## src/rtl/control_unit.sv

```systemverilog
// -----------------------------------------------------------------------------
// control_unit
//   Instruction decoder. It takes the opcode (instruction[31:27]) and the
//   immediate bit (instruction[26]) and decodes them into a one-hot style
//   control vector. The control vector is registered, so the output is valid
//   one clock after the instruction is sampled. Bits 25:0 of the instruction
//   play no part in the decode.
//
// Ports
//   clk              in   1   system clock, rising edge
//   rst_n            in   1   asynchronous active-low reset; clears the output
//   instruction      in  32   instruction word to decode
//   control_signals  out 22   registered decoded control vector:
//                               0 isSt   1 isLd   2 isBeq  3 isBgt  4 isRet
//                               5 isImm  6 isWb   7 isUbr  8 isCall 9 isAdd
//                              10 isSub 11 isCmp 12 isMul 13 isDiv 14 isMod
//                              15 isLsl 16 isLsr 17 isAsr 18 isOr  19 isAnd
//                              20 isNot 21 isMov
// -----------------------------------------------------------------------------
module control_unit (
  input  logic        clk,
  input  logic        rst_n,
  input  logic [31:0] instruction,
  output logic [21:0] control_signals
);

  // opcode values
  localparam logic [4:0] OP_ADD  = 5'd0;
  localparam logic [4:0] OP_SUB  = 5'd1;
  localparam logic [4:0] OP_MUL  = 5'd2;
  localparam logic [4:0] OP_DIV  = 5'd3;
  localparam logic [4:0] OP_MOD  = 5'd4;
  localparam logic [4:0] OP_CMP  = 5'd5;
  localparam logic [4:0] OP_AND  = 5'd6;
  localparam logic [4:0] OP_OR   = 5'd7;
  localparam logic [4:0] OP_NOT  = 5'd8;
  localparam logic [4:0] OP_MOV  = 5'd9;
  localparam logic [4:0] OP_LSL  = 5'd10;
  localparam logic [4:0] OP_LSR  = 5'd11;
  localparam logic [4:0] OP_ASR  = 5'd12;
  localparam logic [4:0] OP_NOP  = 5'd13;
  localparam logic [4:0] OP_LD   = 5'd14;
  localparam logic [4:0] OP_ST   = 5'd15;
  localparam logic [4:0] OP_BEQ  = 5'd16;
  localparam logic [4:0] OP_BGT  = 5'd17;
  localparam logic [4:0] OP_B    = 5'd18;
  localparam logic [4:0] OP_CALL = 5'd19;
  localparam logic [4:0] OP_RET  = 5'd20;

  // control vector bit positions
  localparam int B_ST   = 0;
  localparam int B_LD   = 1;
  localparam int B_BEQ  = 2;
  localparam int B_BGT  = 3;
  localparam int B_RET  = 4;
  localparam int B_IMM  = 5;
  localparam int B_WB   = 6;
  localparam int B_UBR  = 7;
  localparam int B_CALL = 8;
  localparam int B_ADD  = 9;
  localparam int B_SUB  = 10;
  localparam int B_CMP  = 11;
  localparam int B_MUL  = 12;
  localparam int B_DIV  = 13;
  localparam int B_MOD  = 14;
  localparam int B_LSL  = 15;
  localparam int B_LSR  = 16;
  localparam int B_ASR  = 17;
  localparam int B_OR   = 18;
  localparam int B_AND  = 19;
  localparam int B_NOT  = 20;
  localparam int B_MOV  = 21;

  logic [4:0]  opcode;
  logic        imm_bit;
  logic        opcode_valid;
  logic [21:0] decoded;
  logic        unused_low_bits;

  assign opcode          = instruction[31:27];
  assign imm_bit         = instruction[26];
  assign unused_low_bits = ^instruction[25:0];

  // Opcodes 21-31 are undefined and must decode to all zeros, including
  // the immediate flag.
  assign opcode_valid = (opcode <= OP_RET);

  always_comb begin
    decoded        = '0;
    decoded[B_IMM] = opcode_valid & imm_bit;
    case (opcode)
      OP_ADD: begin
        decoded[B_ADD] = 1'b1;
        decoded[B_WB]  = 1'b1;
      end
      OP_SUB: begin
        decoded[B_SUB] = 1'b1;
        decoded[B_WB]  = 1'b1;
      end
      OP_MUL: begin
        decoded[B_MUL] = 1'b1;
        decoded[B_WB]  = 1'b1;
      end
      OP_DIV: begin
        decoded[B_DIV] = 1'b1;
        decoded[B_WB]  = 1'b1;
      end
      OP_MOD: begin
        decoded[B_MOD] = 1'b1;
        decoded[B_WB]  = 1'b1;
      end
      OP_CMP: begin
        decoded[B_CMP] = 1'b1;
      end
      OP_AND: begin
        decoded[B_AND] = 1'b1;
        decoded[B_WB]  = 1'b1;
      end
      OP_OR: begin
        decoded[B_OR] = 1'b1;
        decoded[B_WB] = 1'b1;
      end
      OP_NOT: begin
        decoded[B_NOT] = 1'b1;
        decoded[B_WB]  = 1'b1;
      end
      OP_MOV: begin
        decoded[B_MOV] = 1'b1;
        decoded[B_WB]  = 1'b1;
      end
      OP_LSL: begin
        decoded[B_LSL] = 1'b1;
        decoded[B_WB]  = 1'b1;
      end
      OP_LSR: begin
        decoded[B_LSR] = 1'b1;
        decoded[B_WB]  = 1'b1;
      end
      OP_ASR: begin
        decoded[B_ASR] = 1'b1;
        decoded[B_WB]  = 1'b1;
      end
      OP_NOP: begin
        // only the immediate flag may be set, handled above
      end
      // load and store use the adder to form the effective address
      OP_LD: begin
        decoded[B_LD]  = 1'b1;
        decoded[B_ADD] = 1'b1;
        decoded[B_WB]  = 1'b1;
      end
      OP_ST: begin
        decoded[B_ST]  = 1'b1;
        decoded[B_ADD] = 1'b1;
      end
      OP_BEQ: begin
        decoded[B_BEQ] = 1'b1;
      end
      OP_BGT: begin
        decoded[B_BGT] = 1'b1;
      end
      OP_B: begin
        decoded[B_UBR] = 1'b1;
      end
      // call writes the return address back to the link register
      OP_CALL: begin
        decoded[B_CALL] = 1'b1;
        decoded[B_UBR]  = 1'b1;
        decoded[B_WB]   = 1'b1;
      end
      OP_RET: begin
        decoded[B_RET] = 1'b1;
        decoded[B_UBR] = 1'b1;
      end
      default: begin
      end
    endcase
  end

  always_ff @(posedge clk or negedge rst_n) begin
    if (!rst_n) begin
      control_signals <= '0;
    end else begin
      control_signals <= decoded;
    end
  end

endmodule

```

## config.mk

```make
export PLATFORM = ihp-sg13g2
export DESIGN_NAME = control_unit
export DESIGN_NICKNAME = d
export VERILOG_FILES = /design/src/rtl/control_unit.sv
export SDC_FILE = /design/constraint.sdc
export NUM_CORES = 1
export LEC_CHECK = 0
export BUFFER_PORTS_ARGS = -buffer_cell sg13g2_buf_2
export CORE_MARGIN = 20
export CORE_UTILIZATION = 39
export DETAILED_ROUTE_END_ITERATION = 16
export HOLD_SLACK_MARGIN = 0.06
export PLACE_DENSITY_LB_ADDON = 0.08
export SYNTH_ARGS = -nofsm -noshare
export SYNTH_HDL_FRONTEND = slang
export SYNTH_SLANG_ARGS = --single-unit
```

## constraint.sdc

```tcl
create_clock -name clk -period 0.85 [get_ports clk]
set_clock_uncertainty 0.2 [all_clocks]
set_input_delay 0.2125 -clock clk [delete_from_list [all_inputs] [get_ports clk]]
set_output_delay 0.2125 -clock clk [all_outputs]
set_load 0.02 [all_outputs]
```

# After elaboration in Yosys (flattened, before gate mapping)
# Index checks and enable logic that the tools add are counted.
dict set report totals {
  regBits 22
  input_bits 34
  output_inout_bits 22
  word_cells 47
}
dict set report classes {
  magnitude_cmp 1
  eq_ne 19
  mux 21
  n_bitwise 1
  n_reduce_logical 4
}
# cell n
set op_table {}
lappend op_table {{$eq A5 B4 Y1 const B} 7}
lappend op_table {{$eq A5 B5 Y1 const B} 5}
lappend op_table {{$mux W1} 21}
lappend op_table {{$eq A5 B3 Y1 const B} 4}
lappend op_table {{$reduce_or A14 Y1} 1}
lappend op_table {{$eq A5 B2 Y1 const B} 2}
lappend op_table {{$reduce_or A3 Y1} 2}
lappend op_table {{$eq A5 B1 Y1 const B} 1}
lappend op_table {{$le A5 B5 Y1 const B} 1}
lappend op_table {{$logic_not A5 Y1} 1}
lappend op_table {{$and A1 B1 Y1} 1}

# Longest topological paths before layout
# Gate-level depths: netlist (run 1).
dict set report logic_depth {
  word_depth 3
  mapped_depth 4
  mapped_depth_nobuf 3
}

# Worst setup path before layout (run 1)
# Ideal clock, no wire load.
dict set report synth_timing {
  path_kind {input to register}
  from {in instruction[31]}
  to {reg control_signals[9]}
  setup_time_ps 127
  t_arrival_ps 574
  required_time_ps 523
  setup_slack_ps -52
  path_stages 4
  path_buffers 1
  cell_sequence {or2_1 buf_4 or4_1 o21ai_1}
}
dict set report synth_between {
  elab_chain_len 3
  word_cells_on_any_way 5
  classes_between {eq/ne: 2; mux: 1; reduce/logical: 2}
}
# item line
set synth_rtl {}
lappend synth_rtl {{from (decl)} 23} ;# input logic [31:0] instruction,
lappend synth_rtl {{$eq A5 B4 Y1 or $logic_not A5 Y1 (tied branches)} 91} ;# case (opcode)
lappend synth_rtl {{$reduce_or A3 Y1 (no source line) (*)} n/a}
lappend synth_rtl {{$mux W1 (*)} 91}
lappend synth_rtl {{net decoded[9]} 77} ;# logic [21:0] decoded;
lappend synth_rtl {{to (signal assigned)} 184} ;# control_signals <= decoded;
lappend synth_rtl {{to (decl)} 24} ;# output logic [21:0] control_signals
# Mark *: on every way through the listed nets, which the timed path passes. The rest lies on a longest branch.

# Worst setup path after layout (run 1)
dict set report layout_timing {
  from {reg control_signals[18]}
  to {out control_signals[18]}
}
# No word-level cell between the ends.

==> impl_metrics.toml, run 1 <==
[drt]
drc = 0
wl_um = 2840
dr_wl_metal4_um = 22
ant_nets = 0
drt_first_pass_iters = 4
routed.top_layer = "Metal4"
wl_per_cell_um = 22.2
vias = 656
wl_metal3_um = 1240
viasPerCell = 5.13
first_iter_violations = 45
wl_metal2_um = 1580

[worst_setup_path]
cp_cell_sequence = "buf_8"
cp_num_cells = 1
critical_path_class = "flop to output port"
slowest_delay_ns = 0.21
endpoint_kind = "output port"
cp_num_buf_inv = 1
crit_path_start = "control_signals[18]"
critPathSlowestCell = "dfrbpq_1"
critical_path.top_delay_family = "flip-flops"
worst_ep_required_time_ns = 0.44
crit_arrival_ns = 0.48
cp_max_fo = 1
start_kind = "flop"

[grt]
antenna_found_initial = 0
grt_overflow = 0
track_usage_pct = 4.16
grt_start_max_net_pins = 9
grt_pass1_vias = 750
grt_pass1_wl_um = 4630

[timing]
report.final.hold_viol_count = 0
max_freq_mhz = 1110
setup_tns_ns = -0.663
rsz0062_at_grt = "yes"
worst_pin_slew_ns = 0.145
period_share_pct = 106
holdWs_ns = 0.0599
max-slew-margin-rel_pct = 94.2
report.final.setup_viol = 22
setup_ws_ns = -0.0473
slew_viol_final = 0
timing.final.crit_period_ns = 0.897
drv_fanout = 0

[pwr]
p_int_w = 0.00163
swShare_pct = 15.1
clock_power_share_pct = 16.9
p_leak_nw = 99.1
switching_power_w = 0.000291
combPwrFrac_pct = 8.9
seq_power_share_pct = 74.2
power_density_nw_per_um2 = 832
worst_ir_drop_vdd_mv = 2.94
p_total_w = 0.00192

[logic_synthesis]
synth_cells = 68
syn_nets = 102
yosysWarnings = 1
synth-seq-area-share_pct = 71.6
syn_area_per_cell_um2 = 22.1
synthFlopType = "dfrbpq_1"
ys_ff_latch = 22
netlist_area_um2 = 1510
ys_types = 18

[floorplan]
n_tap_cell = 0
rows = 15
dieHeight_um = 102
core_area_um2 = 3510
dieArea_um2 = 10400
io_pins = 56
die_x_um = 102
initial_core_util_pct = 42.9

[layout]
diodes = 0
fin_cells = 128
final_core_util_pct = 65.9
layout-drive-gt1-share_pct = 39.1
reg_top3 = "control_signals: 22 flops"
layout.nets = 162
area_growth_syn_to_layout_pct = 53.6
regMostFlops = "control_signals"
largest_reg_flops = 22

[clock_network]
htreeDepth = 2
cts_setup_buffers = 0
cts-root-buf = "buf_2"
ctsHoldBuffers = 1
cts.path.max_buffers = 2
cts_buffers = 5
cts_tree = "built"
cts_sinks = 22
clkTransAtPathRegs_ns = 0.06

[place]
dp.final_hpwl_um = 2220
numPortBuffers = 29
gp_congestion = 0.493
dp.cells = 120

[run_status]
violations = "negative setup slack"
run_status = "finished, violations left"

[hold_path]
hp-class = "input pin to async pin"

[job]
drv_cap = 0
-- per-stage QoR --
step / setup slack (ns) / instance area, µm²
3_5_place_dp: -0.148 / 1960
6_report: -0.0473 / 2310
5_1_grt: -0.0927 / 2310
4_1_cts: -0.0534 / 2110
3_3_place_gp: -0.122 / 1960
2_1_floorplan: -0.0516 / 1510
-- Yosys cell counts (all sizes together), types with 2 or more instances --
cell	instances	share of area, %
a21oi	3	1.8
buf	4	3.0
dfrbpq	22	72
inv	2	0.72
nand2	3	1.4
nand2b	4	3.1
nand3b	2	1.7
nor2	8	3.9
nor2b	2	1.2
nor3	10	6.0
nor4	2	1.4
o21ai	2	1.2
or2	2	1.2
-- power by group through the flow --
| stage | clock (W) | sequential [W] | combinational [W] |
|---|---|---|---|
| floorplan | 0 | 0.00146 | 0.0000470 |
| global placement | 0 | 0.00144 | 0.000146 |
| detailed placement | 0 | 0.00144 | 0.000149 |
| CTS | 0.000342 | 0.00142 | 0.000158 |
| global route | 0.000379 | 0.00142 | 0.000188 |
| finish | 0.000326 | 0.00143 | 0.000171 |
-- metal layers --
metal	vias up	global-route usage (%)
Metal5	-	0
Metal4	0	0
Metal3	10	6.74
Metal2	282	10.3
Metal1	364	-
-- cells by family after synthesis --
family	share of synthesized area, %
buf+inv	3.74
simple gates	21.0
flops	71.6
compound gates	3.73
-- timing repair --
action / CTS / global route
endpoints found under the hold margin: 2 / 7
endpoints found under the setup margin: 22 / 22
resized for setup: 8 / 19
-- area by class of cell --
cell class              instances  area [µm²]
repair buffers                 57         780
flip-flops and latches         22        1090
clock buffers                   5        45.4
fillers                       159        1200
clock inverters                 2        10.9
multi-input cells              40         372
inverters                       2        10.9
-- layout by cell type (no fill, tap or decap) --
| cell | count |
|---|---|
| a21oi_1 | 3 |
| a22oi_1 | 1 |
| buf_1 | 22 |
| buf_2 | 18 |
| buf_4 | 1 |
| buf_8 | 20 |
| dfrbpq_1 | 13 |
| dfrbpq_2 | 9 |
| dlygate4sd3_1 | 1 |
| inv_1 | 4 |
| nand2_1 | 3 |
| nand2b_1 | 2 |
| nand2b_2 | 2 |
| nand3b_1 | 2 |
| nor2_1 | 8 |
| nor2b_1 | 2 |
| nor3_1 | 10 |
| nor4_1 | 2 |
| o21ai_1 | 2 |
| or2_1 | 2 |
| or4_1 | 1 |
-- path summary, 6_finish.rpt --
kind | to | slack (ns)
setup / recovery | control_signals[18] | -0.05
hold / removal | control_signals[15] | 0.06
max in group asynchronous | control_signals[1] | 0.25
min in group clk | control_signals[6] | 0.06
Note: power is estimated with default switching activity, not from simulation.
==> run 2: changes to the inputs <==
- ABC_AREA: unset -> 1
- CORE_AREA: unset -> 20 20 83 86
- CORE_MARGIN: 20 -> unset
- CORE_UTILIZATION: 39 -> unset
- DIE_AREA: unset -> 0 0 103 106
==> run 2 against run 1 <==
Net effect: the run still ends with negative setup slack unresolved; fmax about the same; cell area down 3.3%; setup slack worse by 0.00067 ns; synthesized area is 0.72% lower; cell count down 2.3%; flip-flop and latch count unchanged; combinational power decreased by 5%; worst hold slack worse by 0.020 ns; synthesized cell count up 4.4%; critical path type unchanged; critical endpoint is now control_signals[6]; highest routed layer unchanged.
==> impl_metrics.toml, run 2 <==
[logic_synthesis]
yosys-top-cells-count = "dfrbpq_1, nor2_1, nand2_1"
synth-seq-area-share_pct = 72.1
syn_nets = 105
syn_area_per_cell_um2 = 21.1
yosysMostFrequentCell = "dfrbpq_1"
ys_types = 14
yosys.area.top_type = "dfrbpq_1"
yosysWarnings = 1
synth_cells = 71
ys_ff_latch = 22
netlist_area_um2 = 1500
synthFlopType = "dfrbpq_1"
synth.top_cell.area_share_pct = 72.1
synth.area.top_cells = "dfrbpq_1, nor2_1, nand2_1"

[drt]
drc = 0
drt_first_pass_iters = 4
first_iter_violations = 37
wl_um = 2790
wl_per_cell_um = 22.3
vias = 604
wl_metal3_um = 1260
ant_nets = 0
viasPerCell = 4.83
wl_metal2_um = 1510
dr_wl_metal4_um = 15

[layout]
reg_top3 = "control_signals: 22 flops"
area_growth_syn_to_layout_pct = 49.6
final_cell_mix = "buf_2, buf_8, dfrbpq_1"
num-fill-cells = 203
layout.nets = 159
regArea_um2 = 1090
layout-drive-gt1-share_pct = 44.8
diodes = 0
multiInputGateArea_um2 = 348
regMostFlops = "control_signals"
layout.cells.most_common = "buf_2"
final_core_util_pct = 59.3
largest_reg_flops = 22

[pwr]
p_total_w = 0.00193
clock_power_share_pct = 17.4
p_leak_nw = 116
worst_ir_drop_vdd_mv = 5.49
seq_power_share_pct = 74.2
power_density_nw_per_um2 = 861
switching_power_w = 0.000296
combPwrFrac_pct = 8.5
swShare_pct = 15.4
p_int_w = 0.00163

[worst_setup_path]
cp_cell_sequence = "buf_8"
slowest_delay_ns = 0.21
cp_num_cells = 1
crit_path_start = "control_signals[6]"
critical_path_class = "flop to output port"
critPathSlowestCell = "dfrbpq_2"
crit_arrival_ns = 0.49
endpoint_kind = "output port"
cp_num_buf_inv = 1
cp-endpoint = "control_signals[6]"
cp_max_fo = 1
start_kind = "flop"
critical_path.top_delay_family = "flip-flops"
worst_ep_required_time_ns = 0.44

[run_status]
run_status = "finished, violations left"
violations = "negative setup slack"

[place]
dp.final_hpwl_um = 2220
dp_slack_ns = -0.0959
gp_congestion = 0.507
numPortBuffers = 29

[floorplan]
initial_core_util_pct = 39.6
core_area_um2 = 3770
n_tap_cell = 0
die_x_um = 103
rows = 16
dieHeight_um = 106
dieArea_um2 = 10900
io_pins = 56

[timing]
report.final.setup_viol = 22
period_share_pct = 106
drv_fanout = 0
worst_pin_slew_ns = 0.129
setup_tns_ns = -0.763
rsz0062_at_grt = "yes"
report.final.hold_viol_count = 0
holdWs_ns = 0.0398
timing.final.crit_period_ns = 0.898
max_freq_mhz = 1110
slew_viol_final = 0
max-slew-margin-rel_pct = 94.8
setup_ws_ns = -0.0480

[clock_network]
ctsHoldBuffers = 1
cts_tree = "built"
cts_sinks = 22
cts-root-buf = "buf_2"
cts_buffers = 5
htreeDepth = 2
clkTransAtPathRegs_ns = 0.07
cts.path.max_buffers = 2

[grt]
grt_start_max_net_pins = 9
grt_pass1_wl_um = 4400
grt_pass1_vias = 713
globalRoutemetal4Util_pct = 0
grt_overflow = 0
antenna_found_initial = 0
track_usage_pct = 3.92
busiest_layer = "Metal2"
grt.metal3_usage_pct = 6.29
grt_util_metal2_pct = 9.93

[job]
drv_cap = 0

[hold_path]
hp-class = "input pin to flop"
run 2: cell count changes after synthesis, sizes merged, moves of 2 or more:
cell    change
o21ai       -2
nor4        -2
nor3        -5
inv         +5
nor2        +6
nand2b      -4
nand3       +5
nand2       +5
nor2b       +3
buf         -3
or2         -2
run 2: how the worst min path moves through the flow:
| stage | from | to | slack [ns] | cells after the start |
|---|---|---|---|---|
| after global placement | instruction[26] | control_signals[5] | 0.16 | 3 |
| after floorplan | instruction[31] | control_signals[14] | 0.07 | 1 |
| final | instruction[27] | control_signals[21] | 0.04 | 3 |
| after detailed placement | instruction[26] | control_signals[5] | 0.16 | 3 |
| after global routing | instruction[27] | control_signals[10] | 0.03 | 3 |
| after CTS | instruction[27] | control_signals[21] | 0.04 | 3 |
run 2: metal layers:
layer	vias to the layer above	share of wire [%]
Metal4	0	0.54
Metal3	2	45
Metal2	251	54
Metal5	-	0
Metal1	351	-
run 2: power by group through the flow:
stage / clock network [W] / registers (W) / logic [W]
after floorplan: 0 / 0.00146 / 0.0000400
after global placement: 0 / 0.00144 / 0.000141
after detailed placement: 0 / 0.00144 / 0.000144
after CTS: 0.000345 / 0.00142 / 0.000155
after global routing: 0.000384 / 0.00142 / 0.000178
final: 0.000334 / 0.00143 / 0.000163
run 2: kinds of logic after synthesis:
logic type	after synthesis	share of synthesized area (%)
DFF	22	72.1
buffers and inverters	8	4.61
and+or+nand+nor	39	22.1
AOI/OAI and AO/OA	2	1.21
run 2: through the flow:
stage / std cells / cell area, µm²
5_1_grt: 125 / 2240
2_1_floorplan: 71 / 1500
3_5_place_dp: 117 / 1930
4_1_cts: 125 / 2050
3_3_place_gp: 117 / 1930
6_report: 125 / 2240
run 2: layout make-up:
type                            count  share of cell area (%)
Timing Repair Buffer               48                    31.0
Inverter                            7                    2.03
Sequential cell                    22                    48.9
Clock buffer                        5                    2.03
Multi-Input combinational cell     41                    15.6
Clock inverter                      2                   0.487
run 2: what timing repair did:
action,CTS,global route
resized for setup,5,19
cloned,0,0
endpoints found under the hold margin,9,8
setup buffers,0,0
pin swaps,0,0
setup endpoints to repair,22,22
==> run 3: changes to the inputs <==
- CORE_AREA: 20 20 83 86 -> 22 22 85 88
- DIE_AREA: 0 0 103 106 -> 0 0 107 110
==> run 3 against run 2 <==
Net effect: the flow still finishes with violations (negative setup slack); sequential power barely moved; core utilization decreased by 5.0 points; fmax is 0.74% higher; setup slack better by 0.0066 ns; total power is essentially flat; via count up 3.3%; count of clock-buffer cells in the layout unchanged; die area increased by 7.8%; global-route usage decreased by 0.34 points; non-clock buffer count rose by 1; clock power about the same; critical endpoint is now control_signals[3].
==> impl_metrics.toml, run 3 (synthesis gave the netlist of run 2 again) <==
[worst_setup_path]
critPathSlowestCell = "dfrbpq_2"
cp_num_buf_inv = 1
start_kind = "flop"
crit_arrival_ns = 0.48
worst_ep_required_time_ns = 0.44
cp_max_fo = 1
slowest_delay_ns = 0.21
critical_path_class = "flop to output port"
cp_cell_sequence = "buf_8"
endpoint_kind = "output port"
critical_path.top_delay_family = "flip-flops"

[floorplan]
die_x_um = 107
core_area_um2 = 4040
dieHeight_um = 110
n_tap_cell = 0
dieArea_um2 = 11800
io_pins = 56
rows = 17
initial_core_util_pct = 37.0

[pwr]
p_int_w = 0.00163
p_leak_nw = 131
swShare_pct = 15.3
switching_power_w = 0.000294
combPwrFrac_pct = 8.5
p_total_w = 0.00192
power_density_nw_per_um2 = 877
worst_ir_drop_vdd_mv = 5.90
seq_power_share_pct = 74.2
clock_power_share_pct = 17.3

[grt]
grt_start_max_net_pins = 9
grt_pass1_wl_um = 4300
antenna_found_initial = 0
grt_pass1_vias = 680
track_usage_pct = 3.59
grt_overflow = 0

[timing]
max_freq_mhz = 1120
report.final.setup_viol = 24
setup_ws_ns = -0.0414
holdWs_ns = 0.0599
timing.final.crit_period_ns = 0.891
period_share_pct = 105
drv_fanout = 0
setup_tns_ns = -0.707
worst_pin_slew_ns = 0.143
report.final.hold_viol_count = 0
max-slew-margin-rel_pct = 94.3
rsz0062_at_grt = "yes"
slew_viol_final = 0

[drt]
drt_first_pass_iters = 3
wl_per_cell_um = 22.9
drc = 0
ant_nets = 0
wl_um = 2890
first_iter_violations = 11
viasPerCell = 4.95
vias = 624

[run_status]
run_status = "finished, violations left"
violations = "negative setup slack"

[clock_network]
htreeDepth = 2
cts_tree = "built"
cts-root-buf = "buf_2"
cts_buffers = 5
cts.path.max_buffers = 2
cts_sinks = 22
clkTransAtPathRegs_ns = 0.07
cts_setup_buffers = 0

[hold_path]
min_to = "control_signals[10]"
min_from = "instruction[31]"
hold_depth = 4
hp-class = "input pin to flop"

[layout]
layout-drive-gt1-share_pct = 42.1
area_growth_syn_to_layout_pct = 46.7
largest_reg_flops = 22
regMostFlops = "control_signals"
reg_top3 = "control_signals: 22 flops"
num-fill-cells = 234
layout.cells.most_common = "buf_2"
final_cell_mix = "buf_2, buf_8, dfrbpq_1, buf_1, nor2_1"
layout.nets = 160
diodes = 0

[place]
gp_congestion = 0.510
numPortBuffers = 29
dp.final_hpwl_um = 2270

[job]
drv_cap = 0
run 3: worst max path at each step:
stage                        from                  end  cells past startpoint
2_1_floorplan     instruction[29]   control_signals[8]                      4
3_3_place_gp      instruction[30]   control_signals[8]                      4
3_5_place_dp      instruction[27]  control_signals[21]                      4
4_1_cts        control_signals[5]   control_signals[5]                      1
5_1_grt        control_signals[6]   control_signals[6]                      1
6_report       control_signals[3]   control_signals[3]                      1
run 3: power groups by stage:
| stage | Combinational, W | Clock [W] | Sequential, W |
|---|---|---|---|
| after floorplan | 0.0000400 | 0 | 0.00146 |
| after global placement | 0.000138 | 0 | 0.00144 |
| after detailed placement | 0.000139 | 0 | 0.00144 |
| after CTS | 0.000153 | 0.000350 | 0.00142 |
| after global routing | 0.000178 | 0.000396 | 0.00142 |
| final | 0.000163 | 0.000333 | 0.00143 |
run 3: stage by stage:
stage                     setup WS, ns  utilization, %  instances  cell area, µm²
final                          -0.0414            54.3        126            2190
after global routing           -0.0921            54.3        126            2190
after CTS                      -0.0647            51.1        125            2060
after detailed placement        -0.130            47.4        117            1910
after global placement          -0.102            47.4        117            1910
after floorplan                 0.0223               -         71            1500
run 3: repair_timing:
item,in CTS,in global routing
resized for setup,8,13
gates cloned,0,0
endpoints found under the hold margin,3,2
setup endpoints to repair,22,22
hold buffers,1,1
run 3: per-layer routing:
metal / part of all wire (%) / track usage, % / vias to the layer above / routed length (µm)
Metal1: - / - / 354 / -
Metal2: 52 / 8.17 / 268 / 1490
Metal3: 48 / 6.34 / 2 / 1380
Metal4: 0.45 / 0 / 0 / 13
Metal5: 0 / 0 / - / 0
run 3: final cells by class:
class	instances	area, µm²	area share [%]
Clock buffer	5	45.4	2.07
Clock inverter	2	10.9	0.496
Inverter	7	45.4	2.07
Multi-Input combinational cell	41	348	15.9
Sequential cell	22	1090	49.9
Timing Repair Buffer	49	650	29.6
run 3: tightest hold or removal path, cell delays in order:
cell and delay, ns:
buf_2 0.07, inv_4 0.03, nand3b_1 0.07, nor2_1 0.04
